File: src/rtl/bep_pkg.sv
// Shared definitions for the BEP frame controller: FSM state encoding,
// error cause codes and default framing constants.
package bep_pkg;

    typedef enum logic [2:0] {
        ST_IDLE    = 3'd0,
        ST_HUNT    = 3'd1,
        ST_LEN     = 3'd2,
        ST_PAYLOAD = 3'd3,
        ST_CHECK   = 3'd4,
        ST_DONE    = 3'd5,
        ST_ERROR   = 3'd6
    } state_t;

    localparam logic [2:0] ERR_TIMEOUT = 3'd1;
    localparam logic [2:0] ERR_LEN     = 3'd2;
    localparam logic [2:0] ERR_CSUM    = 3'd3;
    localparam logic [2:0] ERR_OVF     = 3'd4;
    localparam logic [2:0] ERR_RESTART = 3'd5;

    localparam logic [7:0] DEFAULT_SYNC    = 8'hA5;
    localparam int         DEFAULT_MAX_LEN = 16;
    localparam int         DEFAULT_TIMEOUT = 40;

    // MSB-first shift of one decoded bit into a byte
    function automatic logic [7:0] shift_in(input logic [7:0] sr, input logic b);
        return {sr[6:0], b};
    endfunction

endpackage

File: src/rtl/bep_frame_controller_if.sv
// Bundle of decoder-side bit inputs and consumer-side byte/status outputs.
// The slave modport is the controller view; master is the environment view.
interface bep_frame_controller_if;
    logic       bit_valid;
    logic       bit_data;
    logic       transmission_begin;
    logic       byte_ready;
    logic [7:0] byte_data;
    logic       byte_valid;
    logic       frame_done;
    logic       frame_error;
    logic [2:0] error_code;
    logic       decoder_rearm;
    logic       busy;

    modport master (
        output bit_valid, bit_data, transmission_begin, byte_ready,
        input  byte_data, byte_valid, frame_done, frame_error,
               error_code, decoder_rearm, busy
    );

    modport slave (
        input  bit_valid, bit_data, transmission_begin, byte_ready,
        output byte_data, byte_valid, frame_done, frame_error,
               error_code, decoder_rearm, busy
    );
endinterface

File: src/rtl/bep_byte_assembler.sv
// Collects MSB-first decoded bits into bytes; flags the 8th bit of a byte and
// a sync match on the updated shift value. clear_i wins over a same-cycle bit.
module bep_byte_assembler
    import bep_pkg::*;
#(
    parameter logic [7:0] SYNC = DEFAULT_SYNC
) (
    input  logic       clock,
    input  logic       reset_n,
    input  logic       clear_i,
    input  logic       bit_valid_i,
    input  logic       bit_data_i,
    output logic [7:0] byte_o,
    output logic       byte_complete_o,
    output logic       sync_match_o
);

    logic [7:0] shift_q, shift_d;
    logic [2:0] cnt_q, cnt_d;

    // byte_o is the value the shift register takes if this bit is accepted
    assign byte_o          = shift_in(shift_q, bit_data_i);
    assign byte_complete_o = bit_valid_i && (cnt_q == 3'd7);
    assign sync_match_o    = bit_valid_i && (byte_o == SYNC);

    always_comb begin
        shift_d = shift_q;
        cnt_d   = cnt_q;
        if (clear_i) begin
            shift_d = 8'h00;
            cnt_d   = 3'd0;
        end else if (bit_valid_i) begin
            shift_d = byte_o;
            cnt_d   = cnt_q + 3'd1;
        end
    end

    always_ff @(posedge clock or negedge reset_n) begin
        if (!reset_n) begin
            shift_q <= 8'h00;
            cnt_q   <= 3'd0;
        end else begin
            shift_q <= shift_d;
            cnt_q   <= cnt_d;
        end
    end

endmodule

File: src/rtl/bep_frame_controller.sv
// Frame sequencer: hunts SYNC, reads a length byte, streams payload bytes over
// valid/ready and verifies an XOR checksum covering length and payload.
module bep_frame_controller
    import bep_pkg::*;
#(
    parameter logic [7:0] SYNC    = DEFAULT_SYNC,
    parameter int         MAX_LEN = DEFAULT_MAX_LEN,
    parameter int         TIMEOUT = DEFAULT_TIMEOUT
) (
    input  logic                 clock,
    input  logic                 reset_n,
    bep_frame_controller_if.slave bus
);

    localparam int             TW        = $clog2(TIMEOUT + 1);
    localparam logic [TW-1:0]  TIMEOUT_T = TW'(TIMEOUT);
    localparam logic [7:0]     MAX_LEN_B = 8'(MAX_LEN);

    state_t        state_q, state_d;
    logic [TW-1:0] timer_q, timer_d;
    logic [7:0]    checksum_q, checksum_d;
    logic [4:0]    remaining_q, remaining_d;
    logic [7:0]    byte_data_q, byte_data_d;
    logic          byte_valid_q, byte_valid_d;
    logic          frame_done_q, frame_done_d;
    logic          frame_error_q, frame_error_d;
    logic          rearm_q, rearm_d;
    logic [2:0]    error_code_q, error_code_d;

    logic          asm_clear;
    logic [7:0]    asm_byte;
    logic          asm_complete;
    logic          asm_sync;
    logic          timed_out;

    bep_byte_assembler #(.SYNC(SYNC)) u_asm (
        .clock           (clock),
        .reset_n         (reset_n),
        .clear_i         (asm_clear),
        .bit_valid_i     (bus.bit_valid),
        .bit_data_i      (bus.bit_data),
        .byte_o          (asm_byte),
        .byte_complete_o (asm_complete),
        .sync_match_o    (asm_sync)
    );

    assign timed_out = !bus.bit_valid && (timer_q == TIMEOUT_T);

    always_comb begin
        state_d       = state_q;
        asm_clear     = 1'b0;
        checksum_d    = checksum_q;
        remaining_d   = remaining_q;
        byte_data_d   = byte_data_q;
        byte_valid_d  = byte_valid_q;
        frame_done_d  = 1'b0;
        frame_error_d = 1'b0;
        rearm_d       = 1'b0;
        error_code_d  = error_code_q;

        if (bus.bit_valid)
            timer_d = '0;
        else if (timer_q != TIMEOUT_T)
            timer_d = timer_q + TW'(1);
        else
            timer_d = timer_q;

        // A handshake may drain the byte in any state; a same-cycle load below overrides it
        if (byte_valid_q && bus.byte_ready)
            byte_valid_d = 1'b0;

        case (state_q)
            ST_IDLE: begin
                asm_clear = 1'b1;
                timer_d   = '0;
                if (bus.transmission_begin)
                    state_d = ST_HUNT;
            end

            ST_HUNT: begin
                if (bus.transmission_begin) begin
                    asm_clear = 1'b1;
                    timer_d   = '0;
                end else if (asm_sync) begin
                    asm_clear = 1'b1;
                    state_d   = ST_LEN;
                end else if (timed_out) begin
                    state_d = ST_IDLE;
                    rearm_d = 1'b1;
                end
            end

            ST_LEN, ST_PAYLOAD, ST_CHECK: begin
                if (bus.transmission_begin) begin
                    asm_clear     = 1'b1;
                    timer_d       = '0;
                    state_d       = ST_HUNT;
                    frame_error_d = 1'b1;
                    error_code_d  = ERR_RESTART;
                end else if (asm_complete) begin
                    if (state_q == ST_LEN) begin
                        checksum_d = asm_byte;
                        if (asm_byte > MAX_LEN_B) begin
                            state_d      = ST_ERROR;
                            error_code_d = ERR_LEN;
                        end else if (asm_byte == 8'h00) begin
                            state_d = ST_CHECK;
                        end else begin
                            state_d     = ST_PAYLOAD;
                            remaining_d = asm_byte[4:0];
                        end
                    end else if (state_q == ST_PAYLOAD) begin
                        if (byte_valid_q && !bus.byte_ready) begin
                            state_d      = ST_ERROR;
                            error_code_d = ERR_OVF;
                        end else begin
                            checksum_d   = checksum_q ^ asm_byte;
                            byte_data_d  = asm_byte;
                            byte_valid_d = 1'b1;
                            remaining_d  = remaining_q - 5'd1;
                            if (remaining_q == 5'd1)
                                state_d = ST_CHECK;
                        end
                    end else begin
                        if (asm_byte == checksum_q)
                            state_d = ST_DONE;
                        else begin
                            state_d      = ST_ERROR;
                            error_code_d = ERR_CSUM;
                        end
                    end
                end else if (timed_out) begin
                    state_d      = ST_ERROR;
                    error_code_d = ERR_TIMEOUT;
                end

                if (state_d == ST_ERROR) begin
                    frame_error_d = 1'b1;
                    rearm_d       = 1'b1;
                end else if (state_d == ST_DONE) begin
                    frame_done_d = 1'b1;
                    rearm_d      = 1'b1;
                end
            end

            ST_DONE, ST_ERROR: begin
                asm_clear = 1'b1;
                timer_d   = '0;
                state_d   = bus.transmission_begin ? ST_HUNT : ST_IDLE;
            end

            default: begin
                asm_clear = 1'b1;
                state_d   = ST_IDLE;
            end
        endcase
    end

    always_ff @(posedge clock or negedge reset_n) begin
        if (!reset_n) begin
            state_q       <= ST_IDLE;
            timer_q       <= '0;
            checksum_q    <= 8'h00;
            remaining_q   <= 5'd0;
            byte_data_q   <= 8'h00;
            byte_valid_q  <= 1'b0;
            frame_done_q  <= 1'b0;
            frame_error_q <= 1'b0;
            rearm_q       <= 1'b0;
            error_code_q  <= 3'd0;
        end else begin
            state_q       <= state_d;
            timer_q       <= timer_d;
            checksum_q    <= checksum_d;
            remaining_q   <= remaining_d;
            byte_data_q   <= byte_data_d;
            byte_valid_q  <= byte_valid_d;
            frame_done_q  <= frame_done_d;
            frame_error_q <= frame_error_d;
            rearm_q       <= rearm_d;
            error_code_q  <= error_code_d;
        end
    end

    assign bus.byte_data     = byte_data_q;
    assign bus.byte_valid    = byte_valid_q;
    assign bus.frame_done    = frame_done_q;
    assign bus.frame_error   = frame_error_q;
    assign bus.error_code    = error_code_q;
    assign bus.decoder_rearm = rearm_q;
    assign bus.busy          = (state_q != ST_IDLE);

endmodule
File: src/flat_wrapper.sv
// flat-port wrapper written by rule: the top's interface ports become plain ports
module bep_frame_controller_flat import bep_pkg::*;
#(
    parameter logic [7:0] SYNC    = DEFAULT_SYNC,
    parameter int         MAX_LEN = DEFAULT_MAX_LEN,
    parameter int         TIMEOUT = DEFAULT_TIMEOUT
)
  (clock, reset_n, bus_bit_valid, bus_bit_data, bus_transmission_begin, bus_byte_ready, bus_byte_data, bus_byte_valid, bus_frame_done, bus_frame_error, bus_error_code, bus_decoder_rearm, bus_busy);
  bep_frame_controller_if bus_i ();
  input  logic clock;
  input  logic reset_n;
  input wire logic [$bits(bus_i.bit_valid)-1:0] bus_bit_valid;
  input wire logic [$bits(bus_i.bit_data)-1:0] bus_bit_data;
  input wire logic [$bits(bus_i.transmission_begin)-1:0] bus_transmission_begin;
  input wire logic [$bits(bus_i.byte_ready)-1:0] bus_byte_ready;
  output wire logic [$bits(bus_i.byte_data)-1:0] bus_byte_data;
  output wire logic [$bits(bus_i.byte_valid)-1:0] bus_byte_valid;
  output wire logic [$bits(bus_i.frame_done)-1:0] bus_frame_done;
  output wire logic [$bits(bus_i.frame_error)-1:0] bus_frame_error;
  output wire logic [$bits(bus_i.error_code)-1:0] bus_error_code;
  output wire logic [$bits(bus_i.decoder_rearm)-1:0] bus_decoder_rearm;
  output wire logic [$bits(bus_i.busy)-1:0] bus_busy;
  assign bus_i.bit_valid = bus_bit_valid;
  assign bus_i.bit_data = bus_bit_data;
  assign bus_i.transmission_begin = bus_transmission_begin;
  assign bus_i.byte_ready = bus_byte_ready;
  assign bus_byte_data = bus_i.byte_data;
  assign bus_byte_valid = bus_i.byte_valid;
  assign bus_frame_done = bus_i.frame_done;
  assign bus_frame_error = bus_i.frame_error;
  assign bus_error_code = bus_i.error_code;
  assign bus_decoder_rearm = bus_i.decoder_rearm;
  assign bus_busy = bus_i.busy;
  bep_frame_controller #(.SYNC(SYNC), .MAX_LEN(MAX_LEN), .TIMEOUT(TIMEOUT)) u_core (.clock(clock), .reset_n(reset_n), .bus(bus_i));
endmodule
File: config.mk
export PLATFORM = ihp-sg13g2
export DESIGN_NAME = bep_frame_controller_flat
export DESIGN_NICKNAME = d
export VERILOG_FILES = /design/src/rtl/bep_pkg.sv /design/src/rtl/bep_frame_controller_if.sv /design/src/rtl/bep_byte_assembler.sv /design/src/rtl/bep_frame_controller.sv /design/src/flat_wrapper.sv
export SDC_FILE = /design/constraint.sdc
export NUM_CORES = 1
export LEC_CHECK = 0
export BUFFER_PORTS_ARGS = -buffer_cell sg13g2_buf_2
export CAP_MARGIN = 25
export CORE_ASPECT_RATIO = 1.2
export CORE_MARGIN = 20
export CORE_UTILIZATION = 40
export DETAILED_ROUTE_END_ITERATION = 16
export GPL_TIMING_DRIVEN = 1
export PLACE_DENSITY = 0.66
export SLEW_MARGIN = 10
export SYNTH_ARGS = -nofsm -noshare
export SYNTH_HDL_FRONTEND = slang
export SYNTH_SLANG_ARGS = --single-unit
File: constraint.sdc
create_clock -name clock -period 1.6 [get_ports clock]
set_input_delay 0.08 -clock clock [delete_from_list [all_inputs] [get_ports clock]]
set_output_delay 0.08 -clock clock [all_outputs]
set_load 0.01 [all_outputs]
## Word level (Yosys, flattened, before mapping)

Cells that the tools add are included.

- Register bits after elaboration: 47
- Bits of input ports: 6
- Output and inout bits: 16
- Logic and storage cells: 127

- $add $sub $neg: 3
- Order comparisons: 1
- Eq/ne operators: 23
- Muxes and demuxes: 62
- Bitwise operators: 4
- Reduce and logical (&&, ||, !) cells: 22

Operators by type and width:

| operator | number |
|---|---|
| 3-bit two-way mux | 24 |
| 5-bit two-way mux | 5 |
| 8-bit two-way mux | 3 |
| 1-bit two-way mux | 20 |
| 3-bit == test (second input constant) | 6 |
| 6-bit two-way mux | 3 |
| 7-bit two-way mux | 2 |
| 3-bit case mux with 4 select lines | 1 |
| 6-bit case mux with 2 select lines | 1 |
| 5-bit != test (second input constant) | 2 |
| 5-bit AND reduction | 2 |
| 8-bit == test | 1 |
| 8-bit == test (second input constant) | 1 |
| 8-bit by 5-bit > comparator with 1-bit output (second input constant) | 1 |
| 8-bit logical NOT | 1 |
| 2-bit != test (second input constant) | 4 |
| 8-bit bitwise XOR | 1 |
| 7-bit AND reduction | 1 |
| 6-bit by 1-bit adder with 6-bit output (second input constant) | 1 |
| 3-bit by 2-bit == test with 1-bit output (second input constant) | 2 |
| 6-bit == test (second input constant) | 1 |
| 6-bit != test (second input constant) | 1 |
| 6-bit AND reduction | 1 |
| 3-bit nonzero test | 2 |
| 18 further kinds | 28 |

## Logic depth before layout (Yosys ltp)

Gate-level depths: netlist (run 1).

- Word-level depth: 12
- Depth in mapped cells: 8
- Gate-level depth less buffers: 6

## Hierarchy

From an unflattened synthesis (run 1), not the netlist that was laid out.

- Cells, all modules: 264
- Area, all modules: 4,445.2 sq um

Modules (own cells, without submodules):

| module | instances | cells an instance | area each (sq um) | sequential area each (sq um) |
|---|---|---|---|---|
| bep_frame_controller | 1 | 215 | 3,590.6 | 1,812.6 |
| bep_byte_assembler | 1 | 49 | 854.6 | 489.9 |

## Least setup slack after synthesis (run 1)

Ideal clock, no wire load.

- Kind: register -> register
- From: reg u_core.u_asm.cnt_q[0]
- To: reg u_core.error_code_q[0] (netlist: u_core.bus.error_code[0])
- Library setup time: 0.122 ns
- Arrival time: 0.988 ns
- Data required time: 1.478 ns
- Path slack: 0.489 ns
- Cell stages (with the launch flop): 9
- Path buffers: 2
- Clock period less this slack: 1.111 ns
- Path through: dfrbpq_1 -> nand4_1 -> buf_1 -> nor2_1 -> nand2_1 -> buf_4 -> nand2_1 -> a21o_2 -> mux2_1

- Word-level cells in the longest chain between the ends: 4
- Elaborated cells between the ends (all ways): 9
- Classes of those cells: eq/ne (4); mux (2); reduce/logical (3)

Ends and longest elaborated chain:

| what | RTL line | source |
|---|---|---|
| from (decl) | bep_byte_assembler.sv:19 | `logic [2:0] cnt_q, cnt_d;` |
| from (signal assigned) | bep_byte_assembler.sv:44 | `cnt_q <= cnt_d;` |
| 3-bit == test * | bep_byte_assembler.sv:23 | `assign byte_complete_o = bit_valid_i && (cnt_q == 3'd7);` |
| 1-bit logical AND * | bep_byte_assembler.sv:23 |  |
| 5-bit != test (no source line), or another cell as far along | - |  |
| 5-bit AND reduction (no source line) / 3-bit two-way mux (equally long branches) | - |  |
| to (signal assigned) | bep_frame_controller.sv:181 | `error_code_q <= error_code_d;` |
| to (decl) | bep_frame_controller.sv:28 | `logic [2:0] error_code_q, error_code_d;` |

Every way passes the cells marked *; elsewhere a longest branch is shown, timed or not.
A chain may end at the register's enable or synchronous reset.

## Worst setup path after layout (run 1)

- From: reg u_core.u_asm.shift_q[3]
- To: reg u_core.error_code_q[1] (netlist: u_core.bus.error_code[1])

- Word-level cells in the longest chain between the ends: 3
- Elaborated cells between the ends (all ways): 5
- Classes of those cells: order compare (1); eq/ne (3); reduce/logical (1)

Ends and longest elaborated chain:

| what | RTL line | source |
|---|---|---|
| from (decl) | bep_byte_assembler.sv:18 | `logic [7:0] shift_q, shift_d;` |
| from (signal assigned) | bep_byte_assembler.sv:43 | `shift_q <= shift_d;` |
| 8-bit by 5-bit > comparator with 1-bit output / 8-bit == test (equally long branches) | bep_frame_controller.sv:103, bep_frame_controller.sv:125 |  |
| 4-bit != test (no source line) / 5-bit != test (equally long branches) | - |  |
| 5-bit AND reduction (no source line) * | - |  |

Marked as above.

==> flow_summary_export.csv, run 1 <==
group,metric,value,unit
sta,setup_tns,0,ps
worst_setup_path,critical_path_required,1720,ps
route,drt-initial-drc-count,97,
sta,hold_violations,0,
worst_setup_path,path_max_fanout,6,
finish,post-route-util,0.449,
synth,synth.net_count,288,
cts,clkLatencyLatePin,230,ps
route,drt-vias-per-instance,6.16,
sta,rsz0062_at_grt,"false",
synth,syn_area,4730,um2
cts,post-cts-setup-buffers,0,
flow_run,maxCapViolCount,0,
finish,antennaDiodeCount,0,
die,die_x,139,um
power,peakVddDrop,0.00660,V
cts,root_buffer,"buf_4",
worst_hold_path,min_path_type,"in -> reg",
sta,hold_ws,89.6,ps
synth,synth_cell_type_count,35,
cts,cts.sinks,47,
sta,tightest_slew,300,ps
die,die_h,159,um
route,ant_nets,0,
sta,clock_skew,6.16,ps
die,io_pins,22,
synth,ys_ff_latch,47,
sta,max_freq,700,MHz
power,finalPower,2120,uW
cts,path_clk_slew,50,ps
die,num_rows,30,
die,die_area,22200,um2
cts,cts_resized,0,
finish,drive_above_1_share,0.114,
global_routing,grt_pass1_vias,2100,
sta,slew_headroom,0.880,
worst_hold_path,hp-start,"bus_byte_ready",
die,well_tap_count,0,
power,powerDensity,421,nW/um2
synth,yosysWarnings,1,
global_routing,grt_max_degree,9,
die,start_util,0.422,
global_routing,grt.overflow.total,0,
sta,final-max-slew-violation-count,0,
synth,ys_seq_area_frac,0.487,
cts,clockBufferDepth,2,
global_routing,antenna_found_initial,0,
route,wire_per_inst,23.2,um
route,drt-pass1-iter-count,4,
status,outcome,"completed",
global_routing,grt_usage,0.0500,
sta,drv_fanout,0,
synth,synth.avg_cell_area,16.8,um2
cts,tritoncts.num_buffers,9,
die,core-area,11200,um2
worst_setup_path,arrival,1540,ps
worst_setup_path,startpoint_type,"flip-flop",
synth,synthCells,282,
worst_setup_path,r2r-start,"u_core.u_asm.shift_q[3]",
synth,ys.flop_type,"dfrbpq_1",
place,dp_hpwl,5820,um
cts,htree_levels,3,
worst_setup_path,crit_type,"reg -> reg",
finish,area_growth,6.41,%
worst_setup_path,cp-end-kind,"flip-flop",
sta,final.min_clock_period,1430,ps
place,port_buffers,21,
global_routing,grt_pass1_wl,12600,um
place,routabilityCongestion,0.464,
route,vias,2001,
cts,cts_tree,"built",
power,p_leak,0.403,uW
cts,hold_buffers,0,
finish,fin_nets,332,
worst_setup_path,crit_start,"u_core.u_asm.shift_q[3]",
sta,setup_violations,0,
route,drc,0,
finish,nFillCells,691,
route,wl,7540,um
sta,period_share,0.893,
-- final timing paths --
check	endpoint	slack [ps]	cells after the start
max	u_core.bus.error_code[1]	170	7
min	u_core.bus.byte_valid	90	3
max reg2reg	u_core.bus.error_code[1]	170	7
min reg2reg	u_core.remaining_q[1]	300	2
max in group asynchronous	u_core.bus.decoder_rearm	1060	3
min in group asynchronous	u_core.u_asm.shift_q[3]	250	2
-- cells in the final DEF (no fill, tap or decap), types with 6 or more instances in the layout --
cell type and count:
buf_1 29, nor2b_1 9, nor2_1 33, buf_4 9, and2_1 15, xor2_1 12, nand2b_1 6, inv_1 15
nor3_1 8, a221oi_1 10, or2_1 7, nand2_1 14, mux2_1 11, o21ai_1 16, buf_2 21, dfrbpq_1 47
a21oi_1 24
-- critical path: stages, from the launching register on --
cell	delay, ps
dfrbpq_1	250
buf_1	170
xor2_1	90
nor4_1	250
nand3_1	180
nand2_1	60
a21o_2	140
mux2_1	160
-- area by class of cell --
cell class	count	area, um2	share of cell area
sequential	47	2300	0.457
multi-input combinational	204	2120	0.421
clock buffer	9	131	0.0260
clock inverter	1	5.44	0.00108
inverter	14	76.2	0.0151
timing repair buffer	50	401	0.0797
-- cells in the mapped netlist, drive strengths merged (5+ instances only) --
cell    number  share of area
a21o         5          0.014
a21oi       25          0.049
a221oi      10          0.031
and2        15          0.029
buf         17          0.049
dfrbpq      47           0.49
inv         14          0.016
mux2        11          0.042
nand2       14          0.021
nand2b       6          0.012
nand3        5         0.0096
nor2        35          0.055
nor2b       10          0.020
nor3         9          0.019
o21ai       16          0.031
or2          7          0.013
xnor2        5          0.015
xor2        12          0.037
-- cells by family (layout without fill, tap and decap cells) --
kind of cell	Yosys count	in the layout	share of synthesized area
compound gates	60	60	0.133
simple gates	116	116	0.220
mux	11	11	0.0422
buf+inv	31	74	0.0656
flops	47	47	0.487
xor+xnor	17	17	0.0522
-- routing by layer --
metal / track usage / up-vias / routed length, um
Metal3: 0.0698 / 24 / 3030
Metal2: 0.138 / 881 / 4420
Metal1: - / 1096 / -
Metal5: 0 / - / 0
Metal4: 0 / 0 / 91
-- registers in the layout (all words and copies together) (netlist names) --
name                      flops
u_core.bus.frame_done         1
u_core.remaining_q            5
u_core.timer_q                6
u_core.bus.frame_error        1
u_core.bus.byte_valid         1
u_core.state_q                3
u_core.u_asm.cnt_q            3
u_core.bus.error_code         3
u_core.bus.decoder_rearm      1
u_core.u_asm.shift_q          7
u_core.checksum_q             8
u_core.bus.byte_data          8
-- power by group --
part | switching, uW | total [uW] | internal (uW)
registers | 8.47 | 1600 | 1590
clock network | 240 | 449 | 208
logic | 44.1 | 69.5 | 25.4
-- metrics by stage --
step / std cells / worst slack [ps] / cell area [um2]
after floorplan: 282 / 489 / 4730
after global placement: 315 / 218 / 4900
after detailed placement: 315 / 181 / 4900
after CTS: 325 / 163 / 5030
after global routing: 325 / 40.2 / 5030
final: 325 / 172 / 5030
Power figures use the tool's default switching activity.
==> run 2, diff against run 1 <==
--- a/config.mk
+++ b/config.mk
@@ -5,6 +5,7 @@
 export SDC_FILE = /design/constraint.sdc
 export NUM_CORES = 1
 export LEC_CHECK = 0
+export ABC_AREA = 1
 export BUFFER_PORTS_ARGS = -buffer_cell sg13g2_buf_2
 export CAP_MARGIN = 25
 export CORE_ASPECT_RATIO = 1.2
@@ -12,6 +13,7 @@
 export CORE_UTILIZATION = 40
 export DETAILED_ROUTE_END_ITERATION = 16
 export GPL_TIMING_DRIVEN = 1
+export MAX_ROUTING_LAYER = Metal4
 export PLACE_DENSITY = 0.66
 export SLEW_MARGIN = 10
 export SYNTH_ARGS = -nofsm -noshare
==> run 2 against run 1 <==
Compared with the run above:
- synthesized area fell by 5.3%
- non-clock buffer count down 14
- power rose by 7.8%
- register-to-register slack better by 90 ps
- core utilization rose by 1.5 points
- sequential power up 4%
- flip-flop and latch count unchanged
- clock skew down 1.9 ps
- critical endpoint is now u_core.remaining_q[1]
- fmax grew 6.5%
- design area is 3.0% lower
==> flow_summary_export.csv, run 2 <==
group,metric,value,unit
synth,synth.net_count,316,
finish,nFillCells,665,
route,wl,7400,um
place,dp_hpwl,5920,um
sta,hold_violations,0,
sta,tightest_slew,291,ps
cts,clockBufferDepth,2,
cts,cts.sinks,47,
route,drc,0,
route,drt-vias-per-instance,5.72,
place,routabilityCongestion,0.569,
finish,final_cells,352,
sta,setup_violations,0,
worst_setup_path,cpPeakStageDelay,210,ps
synth,ys_seq_area_frac,0.514,
die,die_area,21300,um2
die,die_x,137,um
place,place_ws,271,ps
worst_setup_path,path_buf_inv,3,
cts,clkLatencyLatePin,230,ps
synth,synth.avg_cell_area,14.5,um2
synth,ys.flop_type,"dfrbpq_1",
finish,final_common_cell,"nand2_1",
synth,synthCells,310,
route,drt-initial-drc-count,80,
synth,synth_top_area_share,0.514,
synth,synth_area_leaders,"dfrbpq_1 51%, nand2_1 11%, nor2_1 7.3%, o21ai_1 6.5%, inv_1 4.7%",
route,dr_wl_metal3,3080,um
die,well_tap_count,0,
route,wl_metal2,4260,um
die,io_pins,22,
cts,hold_buffers,0,
sta,setup_tns,0,ps
power,powerDensity,468,nW/um2
global_routing,antenna_found_initial,0,
sta,rsz0062_at_grt,"false",
sta,slew_headroom,0.884,
global_routing,grt.overflow.total,0,
cts,path_clk_slew,50,ps
worst_setup_path,cp_slowest_cell,"dfrbpq_1",
cts,tritoncts.num_buffers,9,
power,p_leak,0.365,uW
worst_setup_path,cp_top_family,"buffers and inverters",
route,wire_per_inst,21.0,um
synth,yosysWarnings,1,
sta,drv_fanout,0,
synth,ys_ff_latch,47,
global_routing,grt_pass1_vias,2056,
sta,final.min_clock_period,1340,ps
cts,cts_tree,"built",
finish,drive_above_1_share,0.125,
synth,synth_top_area_cell,"dfrbpq_1",
die,num_rows,29,
finish,antennaDiodeCount,0,
worst_setup_path,cp-end-kind,"flip-flop",
finish,area_growth,8.91,%
die,core-area,10500,um2
cts,cts_resized,0,
worst_hold_path,min_path_type,"in -> reg",
die,start_util,0.426,
status,outcome,"completed",
power,peakVddDrop,0.00528,V
sta,max_freq,746,MHz
worst_setup_path,arrival,1440,ps
synth,synth_cell_type_count,20,
sta,final-max-slew-violation-count,0,
flow_run,maxCapViolCount,0,
worst_setup_path,cp_cell_sequence,"inv_2 -> nand2_2 -> nor2_2 -> buf_1 -> buf_1 -> nand2_1 -> o21ai_1 -> nand2_1 -> o21ai_1",
finish,fin_nets,359,
route,ant_nets,0,
cts,htree_levels,3,
sta,clock_skew,4.24,ps
sta,setup_slack,259,ps
cts,post-cts-setup-buffers,0,
worst_setup_path,critical_path_required,1700,ps
synth,synth_commonest_cells,"66 x nand2_1, 47 x dfrbpq_1, 45 x nor2_1",
route,drt-pass1-iter-count,4,
place,port_buffers,21,
synth,syn_area,4480,um2
global_routing,grt_pass1_wl,12100,um
route,vias,2014,
finish,final_cell_mix,"66 x nand2_1, 47 x dfrbpq_1, 45 x nor2_1",
worst_setup_path,startpoint_type,"flip-flop",
global_routing,grt_max_degree,9,
worst_setup_path,crit_type,"reg -> reg",
cts,root_buffer,"buf_4",
synth,yosysMostFrequentCell,"nand2_1",
sta,period_share,0.838,
place,dp.cells,342,
route,wl_metal4,63,um
die,die_h,156,um
worst_setup_path,path_max_fanout,8,
global_routing,grt_usage,0.0711,
## run 2: cell type report
class                      instances  area (um2)  share of cell area
clock buffer                       9         131              0.0268
clock inverter                     1        5.44             0.00112
inverter                          42         234              0.0480
multi-input combinational        217        1900               0.390
sequential                        47        2300               0.472
timing repair buffer              36         307              0.0628
## run 2: path summary, 6_finish.rpt
path	endpoint	startpoint	slack [ps]	depth (start not counted)
min in group asynchronous	u_core.checksum_q[7]	reset_n	110	1
worst max register to register	u_core.remaining_q[1]	u_core.state_q[2]	260	9
max in group asynchronous	u_core.timer_q[3]	reset_n	1020	3
worst max-delay path	u_core.remaining_q[1]	u_core.state_q[2]	260	9
worst min-delay path	u_core.bus.byte_valid	bus_transmission_begin	50	2
worst min register to register	u_core.timer_q[0]	u_core.timer_q[0]	280	1
## run 2: worst register-to-register path, stage by stage (launching register included)
cell      delay [ps]
dfrbpq_1         210
inv_2             60
nand2_2          100
nor2_2           150
buf_1            200
buf_1            200
nand2_1          100
o21ai_1           60
nand2_1           80
o21ai_1           50
## run 2: metrics by stage
| stage | total power, uW | util | cell area (um2) | hold WS, ps |
|---|---|---|---|---|
| global route | 2380 | 0.464 | 4880 | 30.6 |
| detailed placement | 1850 | 0.451 | 4740 | 269 |
| global placement | 1850 | 0.451 | 4740 | 263 |
| finish | 2280 | 0.464 | 4880 | 49.2 |
| floorplan | 1780 | - | 4480 | 162 |
| CTS | 2300 | 0.464 | 4880 | 35.6 |
## run 2: cells by family (layout without fill, tap and decap cells)
logic type,after synthesis,in the layout,share of synthesized area
buffers and inverters,46,88,0.0619
muxes,5,5,0.0202
and+or+nand+nor,151,151,0.266
DFF,47,47,0.514
AOI/OAI and AO/OA,49,49,0.0992
xor gates and xnor gates,12,12,0.0389
## run 2: layer usage
metal	GRT usage	part of all wire	up-vias
Metal1	-	-	1103
Metal2	0.133	0.58	891
Metal3	0.0784	0.42	20
Metal4	0	0.0085	0
Metal5	-	0	-
## run 2: power by group
part           internal [uW]  switching, uW
registers               1630           29.2
clock network            208            242
logic                   58.5            115
==> run 3, diff against run 2 <==
--- a/config.mk
+++ b/config.mk
@@ -5,7 +5,7 @@
 export SDC_FILE = /design/constraint.sdc
 export NUM_CORES = 1
 export LEC_CHECK = 0
-export ABC_AREA = 1
+export ABC_AREA = 0
 export BUFFER_PORTS_ARGS = -buffer_cell sg13g2_buf_2
 export CAP_MARGIN = 25
 export CORE_ASPECT_RATIO = 1.2
@@ -14,7 +14,7 @@
 export DETAILED_ROUTE_END_ITERATION = 16
 export GPL_TIMING_DRIVEN = 1
 export MAX_ROUTING_LAYER = Metal4
-export PLACE_DENSITY = 0.66
+export PLACE_DENSITY = 0.68
 export SLEW_MARGIN = 10
 export SYNTH_ARGS = -nofsm -noshare
 export SYNTH_HDL_FRONTEND = slang
==> constraint.sdc (replaced) <==
create_clock -name clock -period 1.15 [get_ports clock]
set_input_delay 0.0575 -clock clock [delete_from_list [all_inputs] [get_ports clock]]
set_output_delay 0.0575 -clock clock [all_outputs]
set_load 0.01 [all_outputs]
==> run 3 against run 2 <==
Compared with the run above:
- clock power is 42% higher
- sequential power up 34%
- register-to-register slack lost 230 ps
- fmax rose by 19%
- count of clock-buffer cells in the layout unchanged
- worst setup slack worse by 230 ps
- first-iteration DRC count increased by 63%
- wire length grew 13%
- die area up 4.0%
- global-route usage rose by 0.33 points
==> flow_summary_export.csv, run 3 (synthesis gave the netlist of run 1 again) <==
group,metric,value,unit
global_routing,grt.overflow.total,0,
route,drt-initial-drc-count,130,
sta,clock_skew,4.68,ps
route,wire_per_inst,22.4,um
worst_setup_path,cpPeakStageDelay,200,ps
power,power.internal,2560,uW
status,outcome,"completed",
finish,final_common_cell,"buf_1",
die,start_util,0.422,
route,drc,0,
power,power.share.clock,0.214,
place,dp_hpwl,6390,um
global_routing,antenna_found_initial,0,
finish,antennaDiodeCount,0,
worst_setup_path,crit_type,"reg -> reg",
finish,area_growth,18.3,%
die,well_tap_count,0,
worst_setup_path,cp_slowest_cell,"dfrbpq_2",
power,powerDensity,534,nW/um2
cts,cts.sinks,47,
cts,root_buffer,"buf_4",
route,ant_nets,0,
die,io_pins,22,
die,num_rows,30,
power,p_leak,0.377,uW
finish,fin_nets,382,
sta,tightest_slew,223,ps
power,power.net_switching,429,uW
power,finalPower,2990,uW
die,die_x,139,um
worst_hold_path,min_path_type,"in -> reg",
worst_setup_path,startpoint_type,"flip-flop",
power,pwr-share-seq,0.745,
place,port_buffers,21,
worst_setup_path,cp_cell_sequence,"buf_8 -> nand2b_1 -> o21ai_1 -> buf_1 -> nand2_1 -> a21o_2 -> mux2_1",
sta,hold_ws,72.8,ps
sta,final.min_clock_period,1120,ps
sta,final-max-slew-violation-count,0,
global_routing,grt_pass1_vias,2247,
power,peakVddDrop,0.00317,V
global_routing,grt_usage,0.0744,
sta,setup_violations,0,
cts,clockBufferDepth,2,
finish,final_cell_mix,"66 x buf_1, 38 x dfrbpq_1, 27 x buf_2",
sta,max_freq,889,MHz
power,switching_share,0.144,
route,drt-pass1-iter-count,4,
route,wl,8390,um
flow_run,maxCapViolCount,0,
global_routing,grt_max_degree,9,
sta,hold_violations,0,
finish,drive_above_1_share,0.205,
finish,nFillCells,640,
die,die_h,159,um
place,routabilityCongestion,0.570,
route,vias,2265,
worst_setup_path,arrival,1240,ps
route,drt-vias-per-instance,6.04,
worst_setup_path,path_max_fanout,7,
cts,clkLatencyLatePin,240,ps
cts,htree_levels,3,
global_routing,grt_pass1_wl,13500,um
sta,rsz0062_at_grt,"true",
power,p_comb_frac,0.041,
die,die_area,22200,um2
sta,period_share,0.978,
cts,tritoncts.num_buffers,9,
sta,drv_fanout,0,
cts,hold_buffers,0,
die,core-area,11200,um2
worst_setup_path,cp-end-kind,"flip-flop",
cts,cts_tree,"built",
worst_setup_path,critical_path_required,1270,ps
sta,slew_headroom,0.911,
cts,path_clk_slew,50,ps
run 3: changes by cell type in the layout (fill, tap and decap cells not counted), moves of 10 or more:
cell and change:
a221oi_1 +10, and2_1 +15, buf_1 +52, inv_1 -25, nand2_1 -54, nor2_1 -21
o21ai_1 -16, xor2_1 +11
run 3: cell type report:
cell class                      count  area, um2  share of cell area
Sequential cell                    47       2320               0.414
Inverter                           14       76.2              0.0136
Multi-Input combinational cell    204       2210               0.395
Clock buffer                        9        131              0.0233
Clock inverter                      1       5.44            0.000973
Timing Repair Buffer              100        853               0.152
run 3: timing repair:
| item | in CTS | in global routing |
|---|---|---|
| endpoints found under the setup margin | 23 | 44 |
| setup buffers | 2 | 10 |
| pin swaps | 2 | 29 |
| gates resized for setup | 9 | 22 |
| endpoints found under the hold margin | 0 | 0 |
run 3: worst max-delay path: cells and delay by family (launching register included):
kind	cells	cell delay, ps
AO/OA/AOI/OAI	2	330
flip-flops	1	200
buffers and inverters	2	190
AND/OR/NAND/NOR	2	150
multiplexers	1	140
run 3: power by group through the flow:
stage                     sequential, uW  clock, uW  combinational (uW)
final                               2220        639                 123
after global routing                2220        716                 135
after CTS                           2220        662                 119
after detailed placement            2250          0                 116
after global placement              2250          0                 114
after floorplan                     2250          0                59.7
run 3: path summary, 6_finish.rpt:
| kind | start | to | slack (ps) | cells after the start |
|---|---|---|---|---|
| setup reg to reg | u_core.state_q[1] | u_core.bus.error_code[2] | 30 | 7 |
| hold / removal | bus_byte_ready | u_core.bus.byte_valid | 70 | 3 |
| min in group asynchronous | reset_n | u_core.bus.byte_data[0] | 80 | 1 |
| setup / recovery | u_core.state_q[1] | u_core.bus.error_code[2] | 30 | 7 |
| max in group asynchronous | reset_n | u_core.u_asm.cnt_q[2] | 740 | 3 |
| hold reg to reg | u_core.bus.byte_data[4] | u_core.bus.byte_data[4] | 320 | 1 |
run 3: layer usage:
layer | vias to the layer above | wire length [um] | global-route usage
Metal3 | 73 | 3270 | 0.0740
Metal4 | 0 | 323 | 0.00290
Metal5 | - | 0 | -
Metal1 | 1192 | - | -
Metal2 | 1000 | 4800 | 0.147
run 3: metrics by stage:
step / setup TNS (ps) / area (um2) / utilization / std cells / worst slack [ps]
after floorplan: 0 / 4730 / - / 282 / 39.5
after global placement: -420 / 5220 / 0.466 / 353 / -46.4
after detailed placement: -511 / 5220 / 0.466 / 353 / -56.9
after CTS: 0 / 5420 / 0.483 / 365 / 0.390
after global routing: -442 / 5600 / 0.499 / 375 / -42.1
final: 0 / 5600 / 0.499 / 375 / 25.0
